File: src/rtl/id_ex_stage.sv
// ID/EX pipeline register with same-cycle writeback bypass, load-use hazard
// detection, bubble insertion and a hazard-bubble counter.
`timescale 1ns/1ps
module id_ex_stage #(
  parameter int XLEN   = 32,
  parameter int CTRL_W = 8,
  parameter int CNT_W  = 16
) (
  input  logic              clk,
  input  logic              rst_n,
  input  logic              id_valid,
  input  logic [XLEN-1:0]   id_pc,
  input  logic [4:0]        rs1,
  input  logic [4:0]        rs2,
  input  logic [4:0]        rd,
  input  logic [XLEN-1:0]   dataA,
  input  logic [XLEN-1:0]   dataB,
  input  logic [XLEN-1:0]   id_imm,
  input  logic [CTRL_W-1:0] id_ctrl,
  input  logic              id_mem_read,
  input  logic              id_reg_wen,
  input  logic [4:0]        wb_rd,
  input  logic [XLEN-1:0]   wb,
  input  logic              RegWen,
  input  logic              flush,
  input  logic              ex_stall,
  output logic              stall,
  output logic              ex_valid,
  output logic              ex_mem_read,
  output logic              ex_reg_wen,
  output logic [XLEN-1:0]   ex_pc,
  output logic [XLEN-1:0]   ex_dataA,
  output logic [XLEN-1:0]   ex_dataB,
  output logic [XLEN-1:0]   ex_imm,
  output logic [4:0]        ex_rs1,
  output logic [4:0]        ex_rs2,
  output logic [4:0]        ex_rd,
  output logic [CTRL_W-1:0] ex_ctrl,
  output logic [CNT_W-1:0]  hz_count
);

  logic [XLEN-1:0] op_a;
  logic [XLEN-1:0] op_b;
  logic            hazard;

  // Writeback lands in the register file at the same edge the operands are
  // captured, so the read data is stale by one write; patch it here.
  always_comb begin
    op_a = dataA;
    op_b = dataB;
    if (RegWen && (wb_rd != 5'd0) && (wb_rd == rs1)) op_a = wb;
    if (RegWen && (wb_rd != 5'd0) && (wb_rd == rs2)) op_b = wb;
  end

  // rs2 is compared even for instructions that do not read it.
  assign hazard = id_valid && ex_valid && ex_mem_read && (ex_rd != 5'd0) &&
                  ((ex_rd == rs1) || (ex_rd == rs2));

  // Handshake: stall=1 asks upstream to hold PC and IF/ID this cycle; ex_stall=1
  // from downstream holds this register; flush and reset override both.
  assign stall = rst_n && !flush && (ex_stall || hazard);

  always_ff @(posedge clk) begin
    if (!rst_n) begin
      ex_valid    <= 1'b0;
      ex_mem_read <= 1'b0;
      ex_reg_wen  <= 1'b0;
      ex_pc       <= '0;
      ex_dataA    <= '0;
      ex_dataB    <= '0;
      ex_imm      <= '0;
      ex_rs1      <= '0;
      ex_rs2      <= '0;
      ex_rd       <= '0;
      ex_ctrl     <= '0;
      hz_count    <= '0;
    end else if (flush || (!ex_stall && hazard)) begin
      ex_valid    <= 1'b0;
      ex_mem_read <= 1'b0;
      ex_reg_wen  <= 1'b0;
      ex_pc       <= '0;
      ex_dataA    <= '0;
      ex_dataB    <= '0;
      ex_imm      <= '0;
      ex_rs1      <= '0;
      ex_rs2      <= '0;
      ex_rd       <= '0;
      ex_ctrl     <= '0;
      if (!flush) hz_count <= hz_count + 1'b1;
    end else if (!ex_stall) begin
      ex_valid    <= id_valid;
      ex_mem_read <= id_valid && id_mem_read;
      ex_reg_wen  <= id_valid && id_reg_wen;
      ex_pc       <= id_pc;
      ex_dataA    <= op_a;
      ex_dataB    <= op_b;
      ex_imm      <= id_imm;
      ex_rs1      <= rs1;
      ex_rs2      <= rs2;
      ex_rd       <= rd;
      ex_ctrl     <= id_ctrl;
    end
  end

endmodule

File: config.mk
export PLATFORM = asap7
export DESIGN_NAME = id_ex_stage
export DESIGN_NICKNAME = d
export VERILOG_FILES = /design/src/rtl/id_ex_stage.sv
export SDC_FILE = /design/constraint.sdc
export NUM_CORES = 1
export LEC_CHECK = 0
export BUFFER_PORTS_ARGS = -buffer_cell BUFx2_ASAP7_75t_R
export CELL_PAD_IN_SITES_DETAIL_PLACEMENT = 1
export CELL_PAD_IN_SITES_GLOBAL_PLACEMENT = 1
export CORE_MARGIN = 1.5
export CORE_UTILIZATION = 35
export CORNER = BC
export CTS_BUF_LIST = BUFx4_ASAP7_75t_R BUFx8_ASAP7_75t_R
export DETAILED_ROUTE_END_ITERATION = 7
export GPL_TIMING_DRIVEN = 0
export MAX_ROUTING_LAYER = M5
export PLACE_DENSITY = 0.83
export SYNTH_ARGS = -nofsm -noshare
export SYNTH_HDL_FRONTEND = slang
export SYNTH_SLANG_ARGS = --single-unit
File: constraint.sdc
# times in ps, capacitances in fF
create_clock -name clk -period 400 [get_ports clk]
set_input_delay 60 -clock clk [delete_from_list [all_inputs] [get_ports clk]]
set_output_delay 60 -clock clk [all_outputs]
set_load 2 [all_outputs]
==> results.md, run 1 <==
* Final ANT Viol Nets at 0
* Post-Syn Instances at 958
* Post-Syn Area at approximately 120 um2
* Final min period at 303.3 ps
* Die area at 455.4 um2
* Area of the core at approximately 330 um2
* Worst-Margin Slew at between 60 and 70 ps
* Power Dens Cells at 9294 mW/mm2
* CP Class: reg -> out
* Max Cap Violations at 0
* Die Wd at 21.34 um
* # diodes at 0
* I/O Pins at 367
* Fraction of layout cells with a size suffix above 1 at 55.24%
* Gr ovfl total at 0
* Vias per cell at 6.736
* CTS max path bufs at 2
* Via count at 10020
* Cell-by-cell trace of the critical path: XNOR2x2, OR5x1, AO21x2, AOI211x1, BUFx2
* Depth of the CTS H-tree at 4
* Async SR Flop Fraction at 0%
* Overall Global Routing Usage at 12.86%
* Most frequent cells in the layout: 429 x BUFx2, 175 x INVx1, 170 x DFFHQNx1
* Main synth FF type: DFFHQNx1
* GP Congestion at 0.6464
* Die height at 21.34 um
* Hold-fix buffer count after cts at 0
* Syn. warnings at 1
* Port bufs at 365
* Data arrival time of the worst path at 243 ps
* Data required, critical path at between 300 and 400 ps
* Flops & latches, synth at 170
* 1st-iter DRT viols at 238
* First-pass GRT wire length at ~5.6 mm
* TNS Setup at 0 ps
* Clock-pin slew on the worst setup and hold paths at 21 ps
* Largest net degree at the start of global routing at 17
* Crit-path max FO at 4
* IR drop worst, VDD at about 3.2 mV
* Post-CTS Setup Repair Bufs at 0
* Total wire length at 3.781 mm
* CP Capture Type: output port
* Max Slew Vio Count at 0
* Synthesized Nets at 1154
* Starting density of the core at 35.56%
* Final Skew at 6.995 ps
* Wire per inst at 2.541 um
* DP HPWL at 3.163 mm
* Clk Latency, worst-skew pair at roughly 63 ps
* Worst Setup Start Kind: flop
* Clock root cell: BUFx4
* Post-CTS sizing at 0
* R2R setup slack at 130 ps
* Number of global-route vias before repair at 9993
* Fin nets at around 1500
* LEAKAGE at ~100 nW
* Cell variety after synth at 26
* Sequential element share of the synthesized area at a little over two fifths
* Finish-stage setup viols at 0
* Syn_area_per_cell at 0.1229 um2
* Clock buffer count from CTS at 17
* Max-slew headroom at around four fifths
* Crit path max-delay cell type: DFFHQNx1
* Layout area overhead at 30.51%
* Outcome: finished clean
* # clock sinks at 170
* Fmax at 3297 MHz
* RSZ-0062 raised after global routing: no
* DR pass1 iterations at 4
* Final core utilization at 46.41%
* Hold Violations, Final at 0
* Tightest Hold Check Type: in -> reg
* Period Utilization, post-route at 75.83%
* Post-route DRC violation count at 0
* CTS tree: built
* Row count at 67
* CP max stage delay at 50 ps
* Commonest non-fill, non-tap cell in the layout: BUFx2
[where the power goes]
group	switching [W]	leakage [nW]	internal, W	total [W]
registers	0.0000128	27.8	0.000667	0.000680
logic	0.000114	68.6	0.000138	0.000252
clock network	0.000276	3.67	0.000220	0.000496
[cell families after synthesis]
kind of cell / Yosys count / synth area share [%]
simple gates: 278 / 21.04
buf+inv: 248 / 11.53
compound gates: 241 / 22.46
flops: 170 / 42.10
xor+xnor: 21 / 2.873
[worst max-delay path, delay by kind of cell (launching register included)]
kind	cells	cell delay, ps
XOR/XNOR	1	29
AO/OA/AOI/OAI	2	38
flip-flops	1	50
buffers and inverters	1	18
AND/OR/NAND/NOR	1	44
[per-stage QoR]
stage / instance area (um2) / hold WS [ps] / std cells / worst slack, ps / total power [W]
detailed placement: 148.3 / 39.20 / 1457 / 104.3 / 0.0009563
finish: 153.7 / 14.11 / 1488 / 96.68 / 0.001428
global placement: 148.3 / 38.97 / 1457 / 106.2 / 0.0009535
floorplan: 117.7 / 37.40 / 958 / 148.5 / 0.0008574
CTS: 153.7 / 11.32 / 1488 / 92.72 / 0.001436
global route: 153.7 / 10.57 / 1488 / 84.64 / 0.001466
[worst paths after layout]
kind                     start  cells after the start           end
setup reg to reg      ex_rd[4]                      8    ex_ctrl[1]
hold / removal           rst_n                      2   hz_count[1]
setup / recovery      ex_rd[4]                      5         stall
hold reg to reg   hz_count[14]                      1  hz_count[14]
[cell usage after synthesis (all sizes together) (6+ instances only)]
library cell	n	area share (%)
INV	175	6.5
DFFHQN	170	42
OA211	154	15
OR2	91	6.8
AND3	75	5.6
BUF	73	5.0
AO21	71	5.3
NAND2	66	4.9
XNOR2	21	2.9
OR3	14	1.0
OR4	10	0.87
AND2	7	0.52
NOR2	6	0.45
[per-layer routing]
| metal | global-route usage, % | wire, um | vias up |
|---|---|---|---|
| M5 | 5.465 | 347 | 0 |
| M3 | 18.25 | 1627 | 693 |
| M2 | 19.96 | 1356 | 5152 |
| M6 | - | 0 | 0 |
| M4 | 5.214 | 450 | 240 |
| M1 | - | - | 3938 |
| M7 | - | 0 | - |
[cell type report]
type                       count  area, um2
buffer                        73      5.919
clock buffer                  18      3.003
clock inverter                13      2.406
fill                        2299      177.5
inverter                     175      7.655
multi-input combinational    540      54.60
sequential                   170      49.57
tap                          134      3.907
timing repair buffer         365      26.61
[state kept, by name (all words and copies together) (netlist names)]
signal / count
ex_ctrl: 8
ex_dataA: 32
ex_dataB: 32
ex_imm: 32
ex_mem_read: 1
ex_pc: 32
ex_rd: 5
ex_reg_wen: 1
ex_rs1: 5
ex_rs2: 5
ex_valid: 1
hz_count: 16
Note: power is estimated with default switching activity, not from simulation.
==> run 2: changes to the inputs <==
Settings changed: PLACE_DENSITY 0.83 to 0.86.
Clock period 400 ps to 270 ps, I/O delays scaled along.
==> run 2 against run 1 <==
The run now ends with negative setup slack unresolved; register-to-register slack got worse by 130 ps; non-clock buffer count is 9 higher; wire length increased by 1.8%; largest power group unchanged.
==> results.md, run 2 (synthesized netlist as in run 1, its figures left out) <==
* Final ANT Viol Nets at 0
* Fraction of layout cells with a size suffix above 1 at 55.57%
* CTS tree: built
* Data required, critical path at 230 ps
* Fmax at 3640 MHz
* # diodes at 0
* Most frequent cells in the layout: 425 x BUFx2, 175 x INVx1, 170 x DFFHQNx1
* Via count at 10230
* Die area at 455.4 um2
* Outcome: finished, violations left
* Port bufs at 365
* Wire per inst at ~2.6 um
* Max-slew headroom at 81.62%
* Finish-stage setup viols at 1
* Clock-pin slew on the worst setup and hold paths at ~21 ps
* DR pass1 iterations at 4
* CTS max path bufs at 2
* Gr ovfl total at 0
* Clk pwr share at 36.8%
* Clk Latency, worst-skew pair at 63 ps
* Post-route DRC violation count at 0
* 1st-iter DRT viols at 200
* Total wire length at 3.850 mm
* Hold Violations, Final at 0
* Largest net degree at the start of global routing at 20
* LEAKAGE at 101.8 nW
* GP Congestion at 0.6589
* IR drop worst, VDD at 4.993 mV
* Failing checks: negative setup slack
* # clock sinks at 170
* Switching Share at 29.94%
* I/O Pins at 367
* Fin nets at between 1500 and 2000
* First-pass GRT wire length at 5.633 mm
* Die height at 21.34 um
* Logic pwr share at 17.3%
* Max Cap Violations at 0
* Power Dens Cells at about 14000 mW/mm2
* Final Skew at 6.835 ps
* CP Class: reg -> out
* Layout area overhead at 32.37%
* Number of global-route vias before repair at 10160
* Pre-CTS WS at -5.976 ps
* Overall Global Routing Usage at approximately 13%
* Commonest non-fill, non-tap cell in the layout: BUFx2
* Final min period at 274.7 ps
* Depth of the CTS H-tree at 4
* Fillers at 2304
* Tightest Hold Check Type: in -> reg
* Max Slew Vio Count at 0
* Row count at 67
* M4 Track Usage GR at 5.629%
* Worst-Margin Slew at 58.80 ps
* Clock buffer count from CTS at 17
* Data arrival time of the worst path at 234 ps
* Area of the core at around 330 um2
* Setup WS post-layout at -4.689 ps
* Vias per cell at 6.831
* Die Wd at 21.34 um
* Pint at 0.001537 W
* DP HPWL at 3.159 mm
* GR M2 Demand/Resource at 19.44%
* Clock root cell: BUFx4
* Grt M3 use at 18.68%
* Flop pwr share at 45.9%
* Crit-path max FO at 4
* Period Utilization, post-route at 101.7%
* RSZ-0062 raised after global routing: yes
* Starting density of the core at 35.56%
* CP Capture Type: output port
* Worst Setup Start Kind: flop
* Most Crowded Layer GR: M2
* TNS Setup at -4.689 ps
* NetSw at 0.0006567 W
## run 2: area by class of cell
class	instances	area [um2]	area share (%)
inverter	175	7.655	4.911
multi-input combinational	540	54.60	35.03
timing repair buffer	374	27.47	17.62
clock buffer	17	2.901	1.862
tap	134	3.907	2.507
buffer	73	6.109	3.920
clock inverter	15	3.645	2.339
sequential	170	49.57	31.81
## run 2: final timing paths
check,from,end,slack (ps),cells past startpoint
max reg2reg,ex_rd[1],ex_dataB[28],4,9
max,ex_rd[1],stall,-5,5
min reg2reg,hz_count[14],hz_count[14],40,1
min,id_mem_read,ex_mem_read,4,3
## run 2: metal layers
layer	share of wire (%)	routed length, um
M2	35	1353
M3	44	1695
M4	12	464
M5	8.7	336
M6	0	0
M7	0	0
## run 2: through the flow
stage	utilization, %	hold WS (ps)	instances	cell area (um2)	total power [W]
2_1_floorplan	-	37.40	958	117.7	0.001270
3_3_place_gp	44.77	38.71	1457	148.3	0.001412
3_5_place_dp	44.77	39.76	1457	148.3	0.001417
4_1_cts	46.85	1.133	1493	155.2	0.002197
5_1_grt	47.07	0.1935	1498	155.9	0.002247
6_report	47.07	3.835	1498	155.9	0.002193
## run 2: timing repair
action                                  CTS  global route
gates resized for setup                   1             7
endpoints found under the hold margin     4             1
pin swaps                                 5             0
setup buffers                             3             3
hold buffers                              1             1
gates cloned                              0             1
endpoints found under the setup margin    1            51
## run 2: power groups by stage
stage	Sequential, W	Clock, W	Combinational (W)
finish	0.00101	0.000806	0.000380
global route	0.00101	0.000841	0.000397
CTS	0.00101	0.000810	0.000378
detailed placement	0.00104	0	0.000375
global placement	0.00104	0	0.000372
floorplan	0.00104	0	0.000232
## run 2: worst max-delay path: stages (launching register included)
cell and delay, ps:
DFFHQNx1 50, XNOR2x2 28, OR5x1 40, AO21x2 24, AOI211x1 12, BUFx3 16
==> run 3: changes to the inputs <==
Settings changed: CORE_UTILIZATION 35 to 38, PLACE_DENSITY 0.86 to 0.89.
Clock period 270 ps to 269 ps, I/O delays scaled along.
==> run 3 against run 2 <==
The run still ends with negative setup slack unresolved; combinational power up 4%; global-route usage up 0.77 points; via count up 1.3%; largest power group unchanged.
==> results.md, run 3 (synthesized netlist as in run 1, its figures left out) <==
* Area of the core at around 300 um2
* Power Dens Cells at 13820 mW/mm2
* Number of global-route vias before repair at 9946
* Die Wd at between 20 and 25 um
* Via count at 10360
* Layout area overhead at 32.05%
* Cell family with most CP delay: compound AO/OA/AOI/OAI gates
* # diodes at 0
* Outcome: finished, violations left
* Gr ovfl total at 0
* CTS max path bufs at 2
* First-pass GRT wire length at 5.569 mm
* Final ANT Viol Nets at 0
* DP HPWL at approximately 3.1 mm
* 1st-iter DRT viols at about 190
* Largest net degree at the start of global routing at 17
* Data required, critical path at 327 ps
* DR pass1 iterations at 3
* Vias per cell at 6.907
* Clock buffer count from CTS at 17
* Finished Layout Cells at 1500
* Worst hold slack at 5.553 ps
* Max Cap Violations at 0
* TNS Setup at -21.20 ps
* Cell-by-cell trace of the critical path: XNOR2x2, OR5x1, AO21x2, BUFx3, OA211x2, BUFx6f, BUFx3, BUFx3, OA211x2
* Data arrival time of the worst path at 331 ps
* Failing checks: negative setup slack
* Tightest Hold Check Type: in -> reg
* Starting density of the core at between 30% and 40%
* Buf/Inv on CP at 4
* CP Capture Type: flop
* Wire per inst at 2.622 um
* Clk Latency, worst-skew pair at 61 ps
* Overall Global Routing Usage at 13.71%
* Placed Cells at 1451
* Total wire length at 3.933 mm
* Finish-stage setup viols at 18
* # clock sinks at 170
* Row count at 64
* Max-slew headroom at 81.11%
* GP Congestion at 0.6442
* CP max stage delay at 48 ps
* Max Slew Vio Count at 0
* Fin nets at 1555
* Setup WS post-layout at -3.552 ps
* Die area at 424.4 um2
* Period Utilization, post-route at 101.3%
* Worst Setup Start Kind: flop
* Fraction of layout cells with a size suffix above 1 at between 50% and 60%
* IR drop worst, VDD at 4.857 mV
* I/O Pins at 367
* Worst-Margin Slew at 60.43 ps
* Port bufs at 365
* Final Skew at around 4.4 ps
* Commonest non-fill, non-tap cell in the layout: BUFx2
* LEAKAGE at approximately 100 nW
* Depth of the CTS H-tree at 4
* Fmax at 3669 MHz
* Post-route DRC violation count at 0
* Most frequent cells in the layout: 429 x BUFx2, 175 x INVx1, 169 x DFFHQNx1
* Die height at 20.60 um
* CP Class: reg -> reg
* Clock root cell: BUFx4
* Final min period at 272.6 ps
* RSZ-0062 raised after global routing: yes
* Crit path max-delay cell type: DFFHQNx1
* CP most frequent cell: BUFx3
* Crit-path max FO at 10
* CTS tree: built
* Hold Violations, Final at 0
* Clock-pin slew on the worst setup and hold paths at about 17 ps
## run 3: cell count changes in the layout (fill, tap and decap cells not counted), sizes merged
cell and delta:
BUF +9, CKINVDC -9, INV +8
## run 3: final timing paths
path                              startpoint           end  depth (start not counted)  slack, ps
worst min-delay path                   rst_n   hz_count[4]                          2          6
worst min register to register  hz_count[14]  hz_count[14]                          1         41
worst max-delay path                ex_rd[1]     ex_pc[13]                          9         -4
worst max register to register      ex_rd[1]     ex_pc[13]                          9         -4
## run 3: repair_timing
action,4_1_cts,5_1_grt
gates resized for setup,3,28
endpoints found under the setup margin,1,61
pin swaps,4,9
hold endpoints to repair,4,2
cloned,0,9
hold buffers,1,2
setup buffers,3,3
## run 3: cell type report
class	count	area, um2
Clock buffer	18	3.076
Tap cell	128	3.732
Clock inverter	14	1.414
Multi-Input combinational cell	540	54.60
Buffer	72	6.517
Fill cell	2243	147.8
Sequential cell	170	49.59
Inverter	175	7.655
Timing Repair Buffer	383	28.90
## run 3: power breakdown
group / leakage (nW) / internal [W] / switching (W)
clock network: 3.79 / 0.000335 / 0.000407
logic: 71.7 / 0.000218 / 0.000176
registers: 27.8 / 0.000993 / 0.0000191
## run 3: layer usage
| layer | wire length, um | global-route usage, % | share of wire, % |
|---|---|---|---|
| M7 | 0 | - | 0 |
| M4 | 519 | 6.535 | 13 |
| M6 | 0 | - | 0 |
| M5 | 339 | 5.820 | 8.6 |
| M3 | 1742 | 19.15 | 44 |
| M2 | 1332 | 20.74 | 34 |
## run 3: per-stage QoR
stage	setup slack (ps)	util, %	power (W)	area, um2
final	-3.552	51.27	0.002149	155.5
after global routing	-14.06	51.27	0.002201	155.5
after CTS	-9.557	50.47	0.002142	153.1
after detailed placement	-4.892	48.83	0.001421	148.1
after global placement	-2.876	48.83	0.001417	148.1
after floorplan	28.68	-	0.001275	117.7
